### config.mk
export PLATFORM = asap7
export DESIGN_NAME = shift_sequencer
export DESIGN_NICKNAME = d
export VERILOG_FILES = /design/src/rtl/shift_sequencer.sv
export SDC_FILE = /design/constraint.sdc
export NUM_CORES = 1
export LEC_CHECK = 0
export ABC_AREA = 0
export BUFFER_PORTS_ARGS = -buffer_cell BUFx2_ASAP7_75t_R
export CORE_ASPECT_RATIO = 1.4
export CORE_UTILIZATION = 37
export CORNER = BC
export CTS_CLUSTER_DIAMETER = 50
export DETAILED_ROUTE_END_ITERATION = 8
export PLACE_DENSITY = 0.68
export SYNTH_ARGS = -nofsm -noshare
export SYNTH_HDL_FRONTEND = slang
export SYNTH_SLANG_ARGS = --single-unit
### constraint.sdc
# times in ps, capacitances in fF
create_clock -name clock -period 260 [get_ports clock]
set_input_delay 39 -clock clock [delete_from_list [all_inputs] [get_ports clock]]
set_output_delay 39 -clock clock [all_outputs]
set_load 0.5 [all_outputs]
### src/rtl/shift_sequencer.sv
// rtl/shift_sequencer.sv - Round-robin arbiter and serial sequencer for the 16-bit output shift register
module shift_sequencer #(
    parameter int CLK_DIV = 2
) (
    input  logic        clock,
    input  logic        reset_n,
    input  logic        req0_valid,
    input  logic [31:0] req0_data,
    output logic        req0_ready,
    input  logic        req1_valid,
    input  logic [31:0] req1_data,
    output logic        req1_ready,
    output logic        ser_data,
    output logic        ser_clk,
    output logic        shift_reg_reset,
    output logic        latch_clock,
    output logic        busy,
    output logic        done,
    output logic        grant_id
);

    localparam int DIV_W = $clog2(CLK_DIV);
    localparam logic [DIV_W-1:0] DIV_LAST = DIV_W'(CLK_DIV - 1);
    localparam logic [DIV_W:0]   DIV_HALF = (DIV_W+1)'(CLK_DIV / 2);

    typedef enum logic [2:0] {
        S_IDLE,
        S_CLEAR,
        S_SHIFT,
        S_LATCH,
        S_DONE
    } state_t;

    state_t           state;
    logic [31:0]      word;
    logic [15:0]      sh;
    logic             half;
    logic [3:0]       bit_cnt;
    logic             bit_last;
    logic [DIV_W-1:0] div;
    logic             last_id;
    logic             winner;
    logic             clk_high_next;

    // Winner: the lone valid requester, or on a tie the one not served last.
    always_comb begin
        winner = 1'b0;
        if (req0_valid && req1_valid) begin
            winner = ~last_id;
        end else if (req1_valid) begin
            winner = 1'b1;
        end
    end

    assign req0_ready = reset_n && (state == S_IDLE) && !winner && req0_valid;
    assign req1_ready = reset_n && (state == S_IDLE) && winner && req1_valid;

    // ser_clk rises once the divider reaches the second half of the bit period.
    assign clk_high_next = (({1'b0, div} + (DIV_W+1)'(1)) >= DIV_HALF);

    always_ff @(posedge clock) begin
        if (!reset_n) begin
            state           <= S_IDLE;
            word            <= '0;
            sh              <= '0;
            half            <= 1'b0;
            bit_cnt         <= '0;
            bit_last        <= 1'b0;
            div             <= '0;
            last_id         <= 1'b1;
            ser_data        <= 1'b0;
            ser_clk         <= 1'b0;
            shift_reg_reset <= 1'b0;
            latch_clock     <= 1'b0;
            busy            <= 1'b0;
            done            <= 1'b0;
            grant_id        <= 1'b0;
        end else begin
            case (state)
                S_IDLE: begin
                    if (req0_ready || req1_ready) begin
                        word            <= winner ? req1_data : req0_data;
                        grant_id        <= winner;
                        busy            <= 1'b1;
                        half            <= 1'b0;
                        shift_reg_reset <= 1'b1;
                        state           <= S_CLEAR;
                    end
                end
                S_CLEAR: begin
                    shift_reg_reset <= 1'b0;
                    sh              <= half ? word[15:0] : word[31:16];
                    ser_data        <= half ? word[15] : word[31];
                    ser_clk         <= 1'b0;
                    div             <= '0;
                    bit_cnt         <= '0;
                    bit_last        <= 1'b0;
                    state           <= S_SHIFT;
                end
                S_SHIFT: begin
                    if (div == DIV_LAST) begin
                        div     <= '0;
                        ser_clk <= 1'b0;
                        if (bit_last) begin
                            ser_data    <= 1'b0;
                            latch_clock <= 1'b1;
                            state       <= S_LATCH;
                        end else begin
                            bit_cnt  <= bit_cnt + 4'd1;
                            bit_last <= (bit_cnt == 4'd14);
                            sh       <= {sh[14:0], 1'b0};
                            ser_data <= sh[14];
                        end
                    end else begin
                        div     <= div + DIV_W'(1);
                        ser_clk <= clk_high_next;
                    end
                end
                S_LATCH: begin
                    latch_clock <= 1'b0;
                    if (!half) begin
                        half            <= 1'b1;
                        shift_reg_reset <= 1'b1;
                        state           <= S_CLEAR;
                    end else begin
                        done  <= 1'b1;
                        state <= S_DONE;
                    end
                end
                S_DONE: begin
                    done    <= 1'b0;
                    busy    <= 1'b0;
                    last_id <= grant_id;
                    state   <= S_IDLE;
                end
                default: state <= S_IDLE;
            endcase
        end
    end

endmodule
After elaboration in Yosys (flattened, before gate mapping) --
Index checks and enable logic that the tools add are counted.
Storage, ports and cells: register bits after elaboration 65, output and inout port bits 9, word-level logic and storage cells 92
Operators by class: $add $sub $neg 3, order comparisons 1, equal/unequal tests 11, mux-type cells 37, bitwise gates (word level) 1, reduce and logical (&&, ||, !) cells 24
Operators by type and width (count):
- two-way mux 15 bit | 3
- two-way mux 32 bit | 1
- one-hot mux 15 bit (2 select lines) | 1
- one-hot mux 1 bit (2 select lines) | 8
- two-way mux 1 bit | 15
- two-way mux 3 bit | 4
- one-hot mux 3 bit (4 select lines) | 1
- AND reduction 3 bit | 4
- != test 2 bit (second input constant) | 5
- AND reduction 2 bit | 5
- nonzero test 2 bit | 5
- two-way mux 4 bit | 2
- one-hot mux 4 bit (2 select lines) | 1
- == test 3 x 2 -> 1 bit (second input constant) | 2
- logical AND 1 bit | 6
- adder 4 x 1 -> 4 bit (second input constant) | 1
- == test 4 bit (second input constant) | 1
- == test 3 x 1 -> 1 bit (second input constant) | 1
- == test 3 bit (second input constant) | 1
- zero test 3 bit | 1
- one-hot mux 1 bit (3 select lines) | 1
- nonzero test 3 bit | 1
- adder 1 x 1 -> 2 bit (second input constant) | 1
- greater-or-equal comparator 2 x 1 -> 1 bit (second input constant) | 1
- other kinds (5) | 5

Depth between registers and ports, before layout --
Gate-level depths: netlist (run 1).
word-level depth 8, depth in mapped cells 8, mapped depth without buffers 5

Worst setup path after synthesis (run 1) --
Ideal clock, no wire load.
path kind register to register, from register state[0], to register word[24], arrival time 180.6 ps, required time 249.9 ps, path slack 69.3 ps, stages on the path, launching flop included 8, buffers on the path 2, path through DFFHQNx1 BUFx6f AND4x2 OAI21x1 BUFx6f AO21x1 AO21x1 OA211x2
On the way: longest elaborated chain between the ends 6, elaborated cells on any way between the ends 8, those cells by class 8 x reduce/logical
RTL lines:
- start, declared | line 34 | state_t state;
- start signal, assigned | line 63 | state <= S_IDLE;
- start signal, assigned | line 87 | state <= S_CLEAR;
- start signal, assigned | line 98 | state <= S_SHIFT;
- zero test 3 bit * | line 55, 56, 79
- logical AND 1 bit | line 55, 56
- logical AND 1 bit, on equally long branches (2 in series) | line 55, 56
- logical OR 1 bit | line 81 | if (req0_ready || req1_ready) begin
- AND reduction 2 bit (no source line) *
- end signal, assigned | line 82 | word <= winner ? req1_data : req0_data;
- end, declared | line 35 | logic [31:0] word;
Mark *: on every way between the ends. The rest lies on a longest branch, timed or not. A chain may end at the register's enable or synchronous reset.

Worst setup path after layout (run 1) --
from register state[2], to output port req0_ready
On the way: longest elaborated chain between the ends 4
RTL lines:
- zero test 3 bit | line 55 | assign req0_ready = reset_n && (state == S_IDLE) && !winner && req0_valid;
- logical AND 1 bit (3 in series) | line 55
- end, declared | line 9 | output logic req0_ready,
No other way between the ends.

==> flow_metrics.env, run 1 <==
export IMPL_timing_critical_path_cells="AND4x2, AND3x1, BUFx2"
export IMPL_fmax_mhz=4410
export IMPL_worst_setup_path_end_kind="output pin"
export IMPL_placedCellCount=547
export IMPL_die_area_um2=180
export IMPL_cp_start_kind="flip-flop"
export IMPL_first_pass_iters=3
export IMPL_netlist_top_cell_by_area="DFFHQNx1"
export IMPL_power_ir_vdd_worst_mv=3.94
export IMPL_synth_cells=397
export IMPL_die_w_um=11.6
export IMPL_grt_pass1_wl_um=1500
export IMPL_timing_reg2reg_setup_slack_ps=35
export IMPL_synthTopCellsByArea="DFFHQNx1 39%, AO21x1 15%, OA211x2 15%"
export IMPL_worst_ep_required_time_ps=221
export IMPL_routed_wl_m3_um=413
export IMPL_finalSetupTns_ps=0
export IMPL_area_fraction_of_the_dominant_cell_type_after_synthesis=0.389
export IMPL_m4_length_um=73
export IMPL_row_count=49
export IMPL_ant_nets=0
export IMPL_report_final_hold_viol_count=0
export IMPL_leakage_nw=33.6
export IMPL_finalCritPeriodShare=0.872
export IMPL_cell_with_the_largest_stage_delay_on_the_worst_path="DFFHQNx1"
export IMPL_antenna_diode_count=0
export IMPL_layout_drive_gt1_share=0.385
export IMPL_critical_path_arrival_ps=188
export IMPL_detailedRoute_firstIterationViolations=103
export IMPL_filler_cell_count=710
export IMPL_totalPowerFinal_w=0.00105
export IMPL_status="finished, final reports clean"
export IMPL_worst_slew_margin_rel=0.676
export IMPL_post_drt_wl_per_cell_um=1.59
export IMPL_worst_hold_slack_ps=15.5
export IMPL_post_synthesis_sequential_area_ratio=0.389
export IMPL_setup_violations_final=0
export IMPL_clock_tree_htree_level_count=3
export IMPL_main_combinational_cell_family_by_area_after_synthesis="compound AO/OA/AOI/OAI gates"
export IMPL_min_path_cells=3
export IMPL_clock_sink_count=64
export IMPL_compound_gate_fraction_of_synth_area=0.350
export IMPL_postRouteWirelength_um=897
export IMPL_cts_hold_buffers_added=0
export IMPL_maxCapViolations=0
export IMPL_critical_path_reg2reg_startpoint="state[1]"
export IMPL_fp_dieH_um=15.5
export IMPL_drt_vias_per_instance=6.25
export IMPL_initial_core_util=0.380
export IMPL_globalRoute_totalOverflow=0
export IMPL_postCtsSetupBuffers=0
export IMPL_synth_simple_area_share=0.139
export IMPL_maxUsedRoutingLayer="M5"
export IMPL_ctsRootBufferMaster="BUFx4"
export IMPL_boundaryPins=77
export IMPL_cp_top_family="simple AND/OR/NAND/NOR gates"
export IMPL_area_growth_synth_to_final_pct=16.5
export IMPL_worstPathMaxFanout=10
export IMPL_r2r_end="sh[4]"
export IMPL_first_global_vias=3539
export IMPL_rsz0062_at_grt="false"
export IMPL_power_density_nw_per_um2=18700
export IMPL_layout_min_cycle_time_ps=227
export IMPL_ys_warnings_count=1
export IMPL_worstHoldStart="reset_n"
export IMPL_final_cell_count_no_fill=563
export IMPL_vias=3516
export IMPL_synth_cell_types=27
export IMPL_area_of_the_mapped_netlist_um2=48.0
export IMPL_fin_nets=528
export IMPL_min_path_type="in -> reg"
export IMPL_clk_pin_slew_worst_paths_ps=16
export IMPL_avgSynthCellArea_um2=0.121
export IMPL_route_layer_m2_wl_um=356
export IMPL_timing_worst_slew_pin_value_ps=104
export IMPL_clock_tree_from_tritoncts="built"
export IMPL_synth_xor_area_frac=0
export IMPL_end_of_the_worst_hold_path="bit_cnt[0]"
export IMPL_clk_insertion_delay_late_ps=46
export IMPL_worstRegToRegCells=6
export IMPL_timing_worst_setup_path_type="reg -> out"
export IMPL_place_congestion=0.544
export IMPL_synthesis_nets=465
export IMPL_synth_ff_latch_count=64
export IMPL_cts_resized_gates=0
export IMPL_grt_max_degree=62
export IMPL_global_route_usage_total=0.0628
export IMPL_residual_drc_count=0
export IMPL_synth_adder_area_share=0
export IMPL_drv_slew=0
export IMPL_cp_slowest_stage_delay_ps=63
export IMPL_hpwlAfterDp_um=666
export IMPL_critPathBufInv=1
export IMPL_tritoncts_num_buffers=9
export IMPL_cts_root_to_sink_buffers=2
export IMPL_port_buffers=76
export IMPL_finClkSkew_ps=3.03
export IMPL_core_area_um2=126
## synth_stat cells, drive strengths merged
cell    number
AND3         8
OAI21        6
OR5          1
AO22         1
AND2         4
OA211       63
OR2          4
INV         63
AND5         1
AO32         2
NOR2         5
OAI22        1
NAND2       37
AOI211       1
BUF         32
OR4          3
AOI21        1
OR3          6
DFFHQN      64
AO21        85
OA21         5
AND4         4
## routing by layer
layer  vias up  track usage
M1        1494            -
M2        1822        0.131
M3         153        0.120
M4          47       0.0257
M5           0       0.0323
M6           0            0
M7           -            0
## where the power goes
group          internal (W)  switching (W)  total, W
Clock              0.000164       0.000131  0.000295
Combinational      0.000151       0.000123  0.000274
Sequential         0.000447      0.0000316  0.000478
## final cells by class
class / count / area [µm²] / share of cell area
multi-input combinational: 238 / 23.5 / 0.420
sequential: 64 / 18.7 / 0.334
tap: 98 / 2.86 / 0.0511
clock inverter: 1 / 0.0729 / 0.00130
clock buffer: 15 / 1.76 / 0.0316
timing repair buffer: 84 / 6.30 / 0.113
inverter: 63 / 2.78 / 0.0498
## stage by stage
| step | worst slack [ps] | util | cell area (µm²) |
|---|---|---|---|
| after global placement | 40.3 | 0.428 | 54.1 |
| after global routing | 26.1 | 0.442 | 55.9 |
| after floorplan | 69.3 | - | 48.0 |
| after detailed placement | 36.5 | 0.428 | 54.1 |
| after CTS | 32.2 | 0.442 | 55.9 |
| final | 33.2 | 0.442 | 55.9 |
## cell families (layout without fill, tap and decap cells)
group           Yosys count  in the layout
buf+inv                  95            163
flops                    64             64
compound gates          165            165
simple gates             73             73
## registers in the layout, indices dropped and copies added (netlist names), 3 cells and up
signal,count
bit_cnt,4
sh,15
state,3
word,32
## tightest hold or removal path: stages
cell and delay [ps]:
BUFx2 12, INVx1 14, AOI21x1 8
## cells in the final DEF, fill, tap and decap left out, types with 2 or more instances in the layout
cell type  count
AND3x1         7
BUFx4f         2
AO32x1         2
OR4x1          3
NAND2x1       37
AND2x2         4
OA21x2         5
BUFx3          7
INVx1         62
OR2x2          4
OR3x1          6
INVx3          2
AO21x1        85
OAI21x1        6
NOR2x1         5
BUFx2         78
BUFx12         2
DFFHQNx1      64
AND4x1         3
BUFx4          9
OA211x2       63
## worst max path at each step
| stage | start | to | cells after the start |
|---|---|---|---|
| CTS | state[2] | req0_ready | 3 |
| global placement | state[1] | sh[7] | 6 |
| detailed placement | state[1] | sh[7] | 6 |
| finish | state[2] | req0_ready | 3 |
| global route | state[2] | req0_ready | 3 |
| floorplan | state[0] | word[24] | 7 |
Power figures use the tool's default switching activity.
==> inputs of run 2 (changes only) <==
--- a/config.mk
+++ b/config.mk
@@ -7,12 +7,14 @@
 export LEC_CHECK = 0
 export ABC_AREA = 0
 export BUFFER_PORTS_ARGS = -buffer_cell BUFx2_ASAP7_75t_R
+export CELL_PAD_IN_SITES_DETAIL_PLACEMENT = 0
+export CELL_PAD_IN_SITES_GLOBAL_PLACEMENT = 2
 export CORE_ASPECT_RATIO = 1.4
-export CORE_UTILIZATION = 37
+export CORE_UTILIZATION = 35
 export CORNER = BC
 export CTS_CLUSTER_DIAMETER = 50
 export DETAILED_ROUTE_END_ITERATION = 8
-export PLACE_DENSITY = 0.68
+export PLACE_DENSITY = 0.91
 export SYNTH_ARGS = -nofsm -noshare
 export SYNTH_HDL_FRONTEND = slang
 export SYNTH_SLANG_ARGS = --single-unit
==> run 2 against run 1 <==
Effect of this change: clock-buffer cell count is 1 higher; first-iteration DRC count is 3.9% lower; clock power is 13% higher; register-to-register slack hardly changed; critical path type unchanged; combinational power hardly changed; cell count is 0.71% higher; flip-flop and latch count stayed put; worst setup slack better by 0.52 ps; sequential power hardly changed; largest cell class unchanged; largest power group unchanged; sequential share of layout area is 0.20 points lower; critical endpoint unchanged.
==> flow_metrics.env, run 2 (same netlist as run 1, synthesis figures left out) <==
export IMPL_clk_insertion_delay_late_ps=46
export IMPL_maxCapViolations=0
export IMPL_area_growth_synth_to_final_pct=17.2
export IMPL_global_route_usage_total=0.0618
export IMPL_post_drt_wl_per_cell_um=1.63
export IMPL_worst_ep_required_time_ps=221
export IMPL_finClkSkew_ps=2.46
export IMPL_status="finished, final reports clean"
export IMPL_cts_root_to_sink_buffers=2
export IMPL_layout_drive_gt1_share=0.385
export IMPL_core_area_um2=135
export IMPL_initial_core_util=0.355
export IMPL_route_layer_m2_wl_um=376
export IMPL_layout_common_cells="85 x AO21x1, 78 x BUFx2, 64 x DFFHQNx1"
export IMPL_top_regs="word (32), sh (15), bit_cnt (4)"
export IMPL_first_global_vias=3489
export IMPL_first_pass_iters=4
export IMPL_layout_min_cycle_time_ps=226
export IMPL_grt_pass1_wl_um=1500
export IMPL_largest_register="word"
export IMPL_rsz0062_at_grt="false"
export IMPL_cts_resized_gates=0
export IMPL_totalPowerFinal_w=0.00109
export IMPL_antenna_diode_count=0
export IMPL_die_area_um2=189
export IMPL_largest_register_ffs=32
export IMPL_drv_slew=0
export IMPL_final_common_cell="AO21x1"
export IMPL_routed_wl_m3_um=427
export IMPL_clock_tree_from_tritoncts="built"
export IMPL_detailedRoute_firstIterationViolations=99
export IMPL_clk_pin_slew_worst_paths_ps=15
export IMPL_finalSetupTns_ps=0
export IMPL_globalRoute_totalOverflow=0
export IMPL_report_final_hold_viol_count=0
export IMPL_timing_worst_slew_pin_value_ps=96.6
export IMPL_postCtsSetupBuffers=0
export IMPL_vias=3456
export IMPL_clock_sink_count=64
export IMPL_fp_dieH_um=15.9
export IMPL_drt_vias_per_instance=6.10
export IMPL_cts_hold_buffers_added=0
export IMPL_ctsRootBufferMaster="BUFx4"
export IMPL_setup_violations_final=0
export IMPL_place_congestion=0.554
export IMPL_power_ir_vdd_worst_mv=3.76
export IMPL_post_route_util=0.416
export IMPL_power_density_nw_per_um2=19300
export IMPL_grt_max_degree=62
export IMPL_port_buffers=76
export IMPL_residual_drc_count=0
export IMPL_leakage_nw=33.8
export IMPL_fmax_mhz=4420
export IMPL_worst_setup_path_end_kind="output pin"
export IMPL_timing_reg2reg_setup_slack_ps=34
export IMPL_row_count=51
export IMPL_hpwlAfterDp_um=678
export IMPL_critical_path_arrival_ps=187
export IMPL_postRouteWirelength_um=923
export IMPL_boundaryPins=77
export IMPL_worstPathMaxFanout=10
export IMPL_timing_worst_setup_path_type="reg -> out"
export IMPL_clock_tree_htree_level_count=3
export IMPL_fin_nets=528
export IMPL_m4_length_um=74
export IMPL_ant_nets=0
export IMPL_cp_start_kind="flip-flop"
export IMPL_finalCritPeriodShare=0.870
export IMPL_maxUsedRoutingLayer="M5"
export IMPL_worst_slew_margin_rel=0.698
export IMPL_tritoncts_num_buffers=9
export IMPL_die_w_um=11.9
export IMPL_min_path_type="in -> reg"
run 2: cell types whose count changed in the layout (fill, tap and decap cells not counted):
cell	delta
INVx3	-1
BUFx12	+2
BUFx4f	-1
BUFx3	+1
BUFx6f	-1
run 2: cell type report:
class	count	area (µm²)
fillers	764	79.1
multi-input cells	238	23.5
flip-flops and latches	64	18.7
repair buffers	84	6.24
well taps	102	2.97
inverters	63	2.78
clock buffers	16	2.11
run 2: power by group:
part | total (W) | leakage [nW] | internal, W | switching [W]
Sequential | 0.000478 | 10.4 | 0.000447 | 0.0000313
Clock | 0.000334 | 1.77 | 0.000204 | 0.000130
Combinational | 0.000275 | 21.7 | 0.000151 | 0.000124
run 2: worst paths after layout:
check / start / endpoint / cells after the start
max: state[2] / req0_ready / 3
min: reset_n / bit_cnt[0] / 3
max reg2reg: state[1] / sh[10] / 6
min reg2reg: bit_last / bit_last / 1
run 2: per-stage QoR:
step / worst slack (ps) / hold slack, ps / instance area, µm² / instances
floorplan: 69.3 / 37.6 / 48.0 / 397
global placement: 35.5 / 39.6 / 54.1 / 551
detailed placement: 33.6 / 39.1 / 54.1 / 551
CTS: 32.4 / 15.3 / 56.2 / 567
global route: 25.8 / 15.5 / 56.2 / 567
finish: 33.7 / 16.2 / 56.2 / 567
run 2: critical path: stages, from the launching register on:
cell and delay, ps:
DFFHQNx1 63, AND4x2 42, AND3x1 23, BUFx2 14
run 2: layer usage:
metal  vias to the layer above  global-route usage
M7                           -                   0
M6                           0                   0
M5                           0              0.0276
M4                          44              0.0259
M3                         158               0.121
M2                        1760               0.129
M1                        1494                   -
